--- src/rtl/tx_pulser_ch.sv ---
// Per-channel transmit pulser: delay-LUT lookup, bipolar burst, damping clamp and done.
// tx_en frames the whole event and blanks the paired receive channel.
module tx_pulser_ch #(
  parameter int ADDR_WD  = 7,
  parameter int DLY_WD   = 12,
  parameter int HP_WD    = 6,
  parameter int CYC_WD   = 4,
  parameter int DAMP_CYC = 4
) (
  input  logic               clk,
  input  logic               rst,
  input  logic [ADDR_WD-1:0] lut_addr,
  input  logic [DLY_WD-1:0]  lut_din,
  input  logic               lut_we,
  input  logic [ADDR_WD-1:0] line_sel,
  input  logic [HP_WD-1:0]   half_period,
  input  logic [CYC_WD-1:0]  num_cycles,
  input  logic               tx_start,
  input  logic               abort,
  output logic               tx_en,
  output logic               pulse_p,
  output logic               pulse_n,
  output logic               damp,
  output logic               done
);

  localparam int DC_WD = (DAMP_CYC < 2) ? 1 : $clog2(DAMP_CYC);
  localparam logic [DC_WD-1:0] DAMP_LAST = DC_WD'(DAMP_CYC - 1);

  typedef enum logic [2:0] {S_IDLE, S_LOAD, S_DELAY, S_PULSE, S_DAMP, S_DONE} state_t;

  state_t state, state_nx;

  logic [DLY_WD-1:0] lut_mem [2**ADDR_WD];
  logic [DLY_WD-1:0] dly_rd;
  logic [HP_WD-1:0]  hp_lat;
  logic [CYC_WD-1:0] nc_lat;

  logic [DLY_WD-1:0] dly_cnt, dly_nx;
  logic [HP_WD-1:0]  hp_cnt, hp_nx;
  logic [CYC_WD-1:0] cyc_cnt, cyc_nx;
  logic              ph, ph_nx;
  logic [DC_WD-1:0]  dmp_cnt, dmp_nx;

  logic accept;
  logic enter_burst;
  logic tx_en_d, pulse_p_d, pulse_n_d, damp_d, done_d;

  assign accept = (state == S_IDLE) && tx_start && !abort;

  // LUT read is taken on the accepting edge so LOAD already knows the delay;
  // a write during LOAD lands after this read and only affects later events.
  always_ff @(posedge clk) begin
    if (lut_we) lut_mem[lut_addr] <= lut_din;
    if (accept) begin
      dly_rd <= lut_mem[line_sel];
      hp_lat <= (half_period == '0) ? HP_WD'(1) : half_period;
      nc_lat <= num_cycles;
    end
    dly_cnt <= dly_nx;
    hp_cnt  <= hp_nx;
    cyc_cnt <= cyc_nx;
    ph      <= ph_nx;
    dmp_cnt <= dmp_nx;
  end

  always_ff @(posedge clk) begin
    if (rst) begin
      state   <= S_IDLE;
      tx_en   <= 1'b0;
      pulse_p <= 1'b0;
      pulse_n <= 1'b0;
      damp    <= 1'b0;
      done    <= 1'b0;
    end else begin
      state   <= state_nx;
      tx_en   <= tx_en_d;
      pulse_p <= pulse_p_d;
      pulse_n <= pulse_n_d;
      damp    <= damp_d;
      done    <= done_d;
    end
  end

  always_comb begin
    state_nx    = state;
    dly_nx      = dly_cnt;
    hp_nx       = hp_cnt;
    cyc_nx      = cyc_cnt;
    ph_nx       = ph;
    dmp_nx      = dmp_cnt;
    enter_burst = 1'b0;
    case (state)
      S_IDLE:  if (tx_start) state_nx = S_LOAD;
      S_LOAD: begin
        if (dly_rd != '0) begin
          state_nx = S_DELAY;
          dly_nx   = dly_rd - DLY_WD'(1);
        end else begin
          enter_burst = 1'b1;
        end
      end
      S_DELAY: begin
        if (dly_cnt == '0) enter_burst = 1'b1;
        else               dly_nx = dly_cnt - DLY_WD'(1);
      end
      S_PULSE: begin
        if (hp_cnt != '0) begin
          hp_nx = hp_cnt - HP_WD'(1);
        end else if (!ph) begin
          ph_nx = 1'b1;
          hp_nx = hp_lat - HP_WD'(1);
        end else if (cyc_cnt != '0) begin
          ph_nx  = 1'b0;
          hp_nx  = hp_lat - HP_WD'(1);
          cyc_nx = cyc_cnt - CYC_WD'(1);
        end else begin
          state_nx = S_DAMP;
          dmp_nx   = DAMP_LAST;
        end
      end
      S_DAMP: begin
        if (dmp_cnt == '0) state_nx = S_DONE;
        else               dmp_nx = dmp_cnt - DC_WD'(1);
      end
      S_DONE:  state_nx = S_IDLE;
      default: state_nx = S_IDLE;
    endcase
    // A zero cycle count bypasses the burst entirely.
    if (enter_burst) begin
      if (nc_lat != '0) begin
        state_nx = S_PULSE;
        hp_nx    = hp_lat - HP_WD'(1);
        ph_nx    = 1'b0;
        cyc_nx   = nc_lat - CYC_WD'(1);
      end else begin
        state_nx = S_DAMP;
        dmp_nx   = DAMP_LAST;
      end
    end
    if (abort) state_nx = S_IDLE;
  end

  // Outputs decode the upcoming state so they register in step with it.
  always_comb begin
    tx_en_d   = (state_nx != S_IDLE);
    pulse_p_d = (state_nx == S_PULSE) && !ph_nx;
    pulse_n_d = (state_nx == S_PULSE) && ph_nx;
    damp_d    = (state_nx == S_DAMP);
    done_d    = (state_nx == S_DONE);
  end

endmodule

--- config.mk ---
export PLATFORM = ihp-sg13g2
export DESIGN_NAME = tx_pulser_ch
export DESIGN_NICKNAME = d
export VERILOG_FILES = /design/src/rtl/tx_pulser_ch.sv
export SDC_FILE = /design/constraint.sdc
export NUM_CORES = 1
export LEC_CHECK = 0
export BUFFER_PORTS_ARGS = -buffer_cell sg13g2_buf_2
export CORE_MARGIN = 24
export CORE_UTILIZATION = 30
export DETAILED_ROUTE_END_ITERATION = 8
export GPL_ROUTABILITY_DRIVEN = 0
export PLACE_DENSITY = 0.49
export SLEW_MARGIN = 40
export SYNTH_ARGS = -nofsm -noshare
export SYNTH_HDL_FRONTEND = slang
export SYNTH_SLANG_ARGS = --single-unit
export TNS_END_PERCENT = 5
--- constraint.sdc ---
create_clock -name clk -period 3.1 [get_ports clk]
set_clock_uncertainty 0.1 [all_clocks]
set_input_delay 0.465 -clock clk [delete_from_list [all_inputs] [get_ports clk]]
set_output_delay 0.465 -clock clk [all_outputs]
set_load 0.01 [all_outputs]
## Word level (Yosys, flattened, before mapping)

Memory sizes are Yosys's and may differ from the RTL's. A register that Yosys moved wholly into a read port is not among the register bits.
Index checks and enable logic that the tools add are counted.

| cells by class | value |
|---|---|
| bitwise gates (word level) | 0 |
| equality and inequality tests | 9 |
| reduce and logical (&&, ||, !) cells | 17 |
| shifts and indexed selects | 0 |
| $add $sub $neg | 7 |
| muxes and demuxes | 43 |
| multiply operators | 0 |
| order comparisons | 0 |
| div/mod/pow operators | 0 |

Operators by type and width:

| cell | count |
|---|---|
| 2-to-1 mux 6 bit | 6 |
| 2-to-1 mux 3 bit | 9 |
| 2-to-1 mux 12 bit | 2 |
| 2-to-1 mux 4 bit | 6 |
| case mux 12 bit (2 select lines) | 1 |
| subtractor 12 x 1 -> 12 bit, second input constant | 2 |
| case mux 3 bit (5 select lines) | 1 |
| logical NOT 12 bit | 1 |
| 2-to-1 mux 2 bit | 6 |
| nonzero test 12 bit | 1 |
| subtractor 6 x 1 -> 6 bit, second input constant | 2 |
| 2-to-1 mux 1 bit | 10 |
| equality test 3 x 2 -> 1 bit, second input constant | 3 |
| equality test 3 bit, second input constant | 3 |
| nonzero test 4 bit | 2 |
| subtractor 4 x 1 -> 4 bit, second input constant | 2 |
| logical NOT 6 bit | 1 |
| nonzero test 6 bit | 1 |
| logical AND 1 bit | 4 |
| inequality test 2 bit, second input constant | 2 |
| case mux 2 bit (2 select lines) | 1 |
| equality test 3 x 1 -> 1 bit, second input constant | 1 |
| logical NOT 3 bit | 1 |
| AND reduction 3 bit | 1 |
| other kinds (6) | 7 |

| storage, ports and cells | value |
|---|---|
| output and inout bits | 5 |
| logic and storage cells | 90 |
| memory bits (writable) | 1536 |
| register bits after elaboration | 43 |
| memory bits (read-only) | 0 |
| input port bits | 41 |
| bits in latches | 0 |
| memories | 1 |

Memories:

| name | words | width | rd ports | clocked after Yosys merged registers in | wr ports | RTL line | RTL |
|---|---|---|---|---|---|---|---|
| lut_mem | 128 | 12 | 1 | 1 | 1 | 34 | `logic [DLY_WD-1:0] lut_mem [2**ADDR_WD];` |

## Depth between registers and ports, before layout

Gate-level depths: netlist (run 1).

| depth | value |
|---|---|
| depth after elaboration | 9 |
| depth in mapped cells | 12 |
| depth with buffers taken out | 7 |

## Worst setup path before layout (run 1)

No wires, ideal clock.

| path | value |
|---|---|
| path kind | input-to-reg |
| start | input port line_sel[2] |
| end | register dly_rd[7] (read register of lut_mem) |
| buffers on the path | 4 |
| data arrival time | 1.738 ns |
| required time | 2.883 ns |
| setup slack | 1.145 ns |
| stages on the path | 9 |
| library setup time | 0.117 ns |
| path through | buf_2 buf_2 buf_4 buf_2 mux4_1 mux4_1 a22oi_1 nand4_1 and2_1 |

RTL lines:

| what | RTL line | RTL |
|---|---|---|
| start: declaration | 15 | `input logic [ADDR_WD-1:0] line_sel,` |
| end: declaration | 35 | `logic [DLY_WD-1:0] dly_rd;` |

==> metrics, run 1 <==
status=finished with violations; failing checks=max-fanout violations; Row Count=176; hold_ws=0.1615 ns; worst slack at placement=0.04469 ns; Reg area=between 0.07 and 0.08 mm^2; worst-case clock buffer depth=4; ANT nets after route=0; HPWL after detailed placement=255.3 mm; #FFs+latches synth=1,591; period utilization=82.98%; WL Metal2=around 160 mm; PnR worst setup slack=0.5275 ns; worst skew pair latency=0.46 ns; synth warn=1; port bufs=45; Metal4 routed wirelength=5.764 mm; Critical Path Source Type=input port; I/O Pins=46; Crit Path Class=input port to register; clock slew at reported path FFs=around 0.030 ns; via count=44.94k; fill count=26.93k; pin count of the biggest net entering global routing=17; All-Layer GR Usage=under 10%; min Tclk post-route=2.573 ns; Fmax=0.3887 GHz; # DRC=0; area delta synth->final=19.39%; Multi-input gate area=slightly above 0.05 mm^2; Layout Nets=7,261; most frequent cells in the layout=1,629 x mux2_1, 1,591 x dfrbpq_1, 1,591 x tiehi, 571 x buf_1, 372 x mux4_1; maxcap violations=0; CP Max Fanout=8; RSZ-0062 raised after global routing=no; H-tree depth=5; register area share after synthesis=57.79%; total congestion overflow=0; Die H=718.5 um; mapped cell area=0.1349 mm^2; first-pass GRT wire length=459.8 mm; vias in the first global route=49.77k; Syn Area/Cell=26.52 um^2; Hold Path Class=input port to register; initial core utilization=30.26%; LEAKAGE=~19,000 nW; design area=0.1610 mm^2; TritonCTS clock tree=built; Sink Count=between 1.5k and 2k; Slew Limit Fails=0; Synth Flop Type=dfrbpq_1; Final Power=53.04 mW; setup violators final=0; fraction of layout cells with a size suffix above 1=roughly 7.6%; commonest non-fill, non-tap cell in the layout=mux2_1; Rel. slew slack=72.32%; TAP cells=0; chip width=718.5 um; post-synth cell types=33; drt pass-1 iters=5; max-fanout violation count=3; Routed WL=approximately 330 mm; DR vias/cell=6.211; final hold viol count=0; CTS-repair resized insts=0; WP data arrival=2.80 ns; CTS Buf Count=248; Post-Synthesis Cells=between 5k and 6k; initial antenna violation count=3; Worst setup EP type=register; Metal3 routed WL=163.0 mm; post-route core utilization=36.12%; Peak supply drop=4.821 mV; dpl cell area=0.1492 mm^2; CP required=around 3.3 ns; root buf cell=buf_16; post-DR wirelength/cell=45.94 um; Slew @ Worst Pin=0.6941 ns; pwr dens=roughly 330 mW/mm^2; DIE AREA=0.5163 mm^2; core area=0.4458 mm^2; 1st-iter DRT viols=1,996
## synthesized netlist by cell type, types with 16 or more instances
cell / count / area [um^2]
mux2_1: 1629 / 29560
dfrbpq_1: 1591 / 77940
a221oi_1: 32 / 464.5
nand4_1: 21 / 228.6
nor2b_1: 38 / 344.7
a22oi_1: 82 / 889.6
or2_1: 21 / 190.5
buf_1: 319 / 2315
a21o_1: 16 / 203.2
nand3_1: 48 / 435.5
inv_1: 29 / 157.9
nor2_1: 174 / 1263
nand2b_1: 59 / 535.2
nor4_1: 23 / 250.4
and2_1: 39 / 353.8
o21ai_1: 100 / 907.2
buf_4: 30 / 435.5
mux4_1: 372 / 14170
a21oi_1: 62 / 562.5
nand2_1: 112 / 812.9
nor3_1: 25 / 226.8
buf_2: 226 / 2050
## metal layers
layer | vias up | GRT usage (%) | share of wire [%]
Metal1 | 22930 | - | -
Metal2 | 21400 | 18.01 | 49
Metal3 | 596 | 14.65 | 49
Metal4 | 14 | 0.1287 | 1.7
Metal5 | - | 0 | 0.034
## area by class of cell
cell class              instances  share of cell area, %
clock inverters                 1               0.003380
diodes                          9                0.03042
flip-flops and latches       1591                  48.40
clock buffers                 255                  7.183
tie cells                    1591                  7.170
repair buffers                873                  4.899
multi-input cells            2885                  32.21
inverters                      30                 0.1025
## state kept, by name, indices dropped and copies added (netlist names)
signal	cells
lut_mem	1536
dly_cnt	12
dmp_cnt	2
ph	1
dly_rd	12
cyc_cnt	4
nc_lat	4
tx_en	1
hp_cnt	6
hp_lat	6
state	3
done	1
pulse_n	1
damp	1
pulse_p	1
## where the power goes
part           switching (mW)  total (mW)  internal (mW)
Clock                    6.48        18.5           12.0
Combinational            1.83        3.73           1.90
Sequential              0.663        30.8           30.2
## logic make-up (layout without fill, tap and decap cells)
logic type | after synthesis | after routing | share of synthesized area, %
mux | 2001 | 2001 | 32.42
flops | 1591 | 1591 | 57.79
buf+inv | 609 | 1159 | 3.752
simple gates | 581 | 581 | 3.672
compound gates | 292 | 292 | 2.244
xor+xnor | 11 | 11 | 0.1184
other cells | 1 | 1600 | 0.005381
## critical path: stages
cell	delay [ns]
buf_2	0.21
buf_1	0.20
buf_8	0.12
buf_1	0.21
mux4_1	0.24
nand2b_1	0.20
o21ai_1	0.20
nor4_1	0.47
buf_1	0.19
nor4_1	0.06
or3_1	0.17
o21ai_1	0.04
## worst paths after layout
kind / cells after the start / slack, ns / start / to
max: 12 / 0.53 / line_sel[0] / dly_rd[9]
min: 4 / 0.16 / rst / state[2]
max reg2reg: 8 / 1.02 / dly_rd[1] / damp
min reg2reg: 2 / 0.20 / dly_cnt[11] / dly_cnt[11]
## what timing repair did
item / CTS / global route
hold buffers: 13 / 0
hold endpoints to repair: 12 / 0
setup buffers: 0 / 0
## through the flow
stage / setup TNS (ns) / cells
3_5_place_dp: 0 / 6957
2_1_floorplan: 0 / 6676
6_report: 0 / 7235
3_3_place_gp: -0.000001998 / 6957
4_1_cts: 0 / 7226
5_1_grt: 0 / 7226
(Power assumes the default switching activity.)
==> run 2: changes to the inputs <==
--- a/config.mk
+++ b/config.mk
@@ -10,7 +10,7 @@
 export CORE_UTILIZATION = 30
 export DETAILED_ROUTE_END_ITERATION = 8
 export GPL_ROUTABILITY_DRIVEN = 0
-export PLACE_DENSITY = 0.49
+export PLACE_DENSITY = 0.51
 export SLEW_MARGIN = 40
 export SYNTH_ARGS = -nofsm -noshare
 export SYNTH_HDL_FRONTEND = slang
==> constraint.sdc (replaced) <==
create_clock -name clk -period 2.15 [get_ports clk]
set_clock_uncertainty 0.1 [all_clocks]
set_input_delay 0.3225 -clock clk [delete_from_list [all_inputs] [get_ports clk]]
set_output_delay 0.3225 -clock clk [all_outputs]
set_load 0.01 [all_outputs]
==> metrics, run 2 (synthesized netlist as in run 1, its figures left out) <==
min Tclk post-route=slightly above 2 ns; worst slack at placement=-0.7929 ns; Rel. slew slack=80.50%; drt pass-1 iters=6; Routed WL=about 330 mm; Crit Path Class=input port to register; commonest non-fill, non-tap cell in the layout=mux2_1; maxcap violations=0; DIE AREA=0.5163 mm^2; failing checks=max-fanout violations; Ant. Diodes=0; clock slew at reported path FFs=0.03 ns; first-pass GRT wire length=461.5 mm; WP data arrival=2.26 ns; fill count=around 27k; 1st-iter DRT viols=1,994; CP Max Fanout=8; H-tree depth=5; Slew @ Worst Pin=just under 0.5 ns; Die H=718.5 um; ANT nets after route=0; worst skew pair latency=0.47 ns; I/O Pins=46; Multi-input gate area=0.05188 mm^2; Worst setup EP type=register; RSZ-0062 raised after global routing=yes; initial core utilization=30.26%; Fmax=approximately 0.49 GHz; All-Layer GR Usage=8.151%; Largest register FFs=approximately 1.5k; Most flops, register=lut_mem; most frequent cells in the layout=1,629 x mux2_1, 1,591 x dfrbpq_1, 1,591 x tiehi, 549 x buf_1, 372 x mux4_1; Min-Delay Endpoint=lut_mem[9][2]; total congestion overflow=0; Setup crit start=line_sel[2]; initial antenna violation count=8; worst reg-to-reg path cell count=8; status=finished with violations; FF-to-FF End=damp; Sink Count=1,591; Row Count=176; max-fanout violation count=1; via count=~46k; setup violators final=0; CTS Buf Count=about 250; Peak supply drop=9.460 mV; PnR worst setup slack=0.1136 ns; Hold Path Class=input port to register; core area=0.4458 mm^2; hold_sp=lut_din[2]; Reg area=around 0.08 mm^2; Layout Nets=7,544; CP required=2.37 ns; Largest regs=lut_mem x1536, dly_cnt x12, dly_rd x12; TritonCTS clock tree=built; r2r startpoint=dly_rd[1]; final hold viol count=0; Slew Limit Fails=0; LEAKAGE=18,610 nW; HPWL after detailed placement=258.1 mm; area delta synth->final=23.74%; chip width=718.5 um; pwr dens=462.0 mW/mm^2; DR vias/cell=6.091; fraction of layout cells with a size suffix above 1=a little under an eighth; final std cells w/o fill=between 7k and 8k; Post-CTS Setup Inserts=0; post-DR wirelength/cell=between 40 and 50 um; Critical Path Source Type=input port; hold_ws=0.1479 ns; # DRC=0; port bufs=45; WHS Path Cells=2; root buf cell=buf_16; period utilization=94.72%; flop2flop setup slack=0.12 ns; # placed instances=7,236; worst-case clock buffer depth=4; pin count of the biggest net entering global routing=17; setup TNS=0 ns; vias in the first global route=roughly 51k; TAP cells=0
run 2: cell count changes in the layout (fill, tap and decap cells not counted), sizes merged:
cell,previous run,this run
antennanp,9,0
buf,1115,1397
dlygate4sd3,13,16
inv,31,32
run 2: per-layer routing:
| layer | wire length, um | global-route usage [%] | share of wire, % |
|---|---|---|---|
| Metal2 | 165400 | 18.05 | 50 |
| Metal3 | 162000 | 14.61 | 49 |
| Metal4 | 4982 | 0.09871 | 1.5 |
| Metal5 | 1431 | 0.1000 | 0.43 |
run 2: how the worst max path moves through the flow:
stage                end  slack (ns)  depth (start not counted)
6_report       dly_rd[9]        0.11                         13
2_1_floorplan  dly_rd[7]        0.34                          9
3_3_place_gp   dly_rd[9]       -0.47                         12
3_5_place_dp   dly_rd[9]       -0.79                         13
5_1_grt             damp      -0.002                          8
4_1_cts        dly_rd[9]        0.04                         13
run 2: power by group:
part | switching (mW) | internal [mW]
Combinational | 2.71 | 3.06
Sequential | 0.938 | 43.5
Clock | 9.40 | 17.5
Total | 13.0 | 64.0
run 2: worst max-delay path, stage by stage:
cell	delay, ns
buf_4	0.14
buf_16	0.13
buf_8	0.09
buf_2	0.19
buf_8	0.13
mux4_1	0.23
a22oi_1	0.15
a21oi_2	0.21
buf_8	0.12
nor4_1	0.25
buf_2	0.15
or3_1	0.08
o21ai_1	0.04
run 2: layout make-up:
cell class              count  area share, %
flip-flops and latches   1591          46.70
multi-input cells        2885          31.08
repair buffers           1155          8.180
clock buffers             258          7.012
tie cells                1591          6.918
inverters                  30        0.09893
clock inverters             2       0.007610
run 2: timing repair:
item	4_1_cts	5_1_grt
endpoints found under the hold margin	28	0
hold buffers	16	0
setup endpoints to repair	3	4
pin swaps	0	2
resized for setup	2	3
run 2: through the flow:
stage,utilization (%),total power [mW],cell area [um^2]
3_3_place_gp,34.75,50.44,154900
3_5_place_dp,34.75,50.51,154900
4_1_cts,37.44,77.28,166900
6_report,37.44,77.11,166900
2_1_floorplan,-,48.24,146400
5_1_grt,37.44,79.00,166900
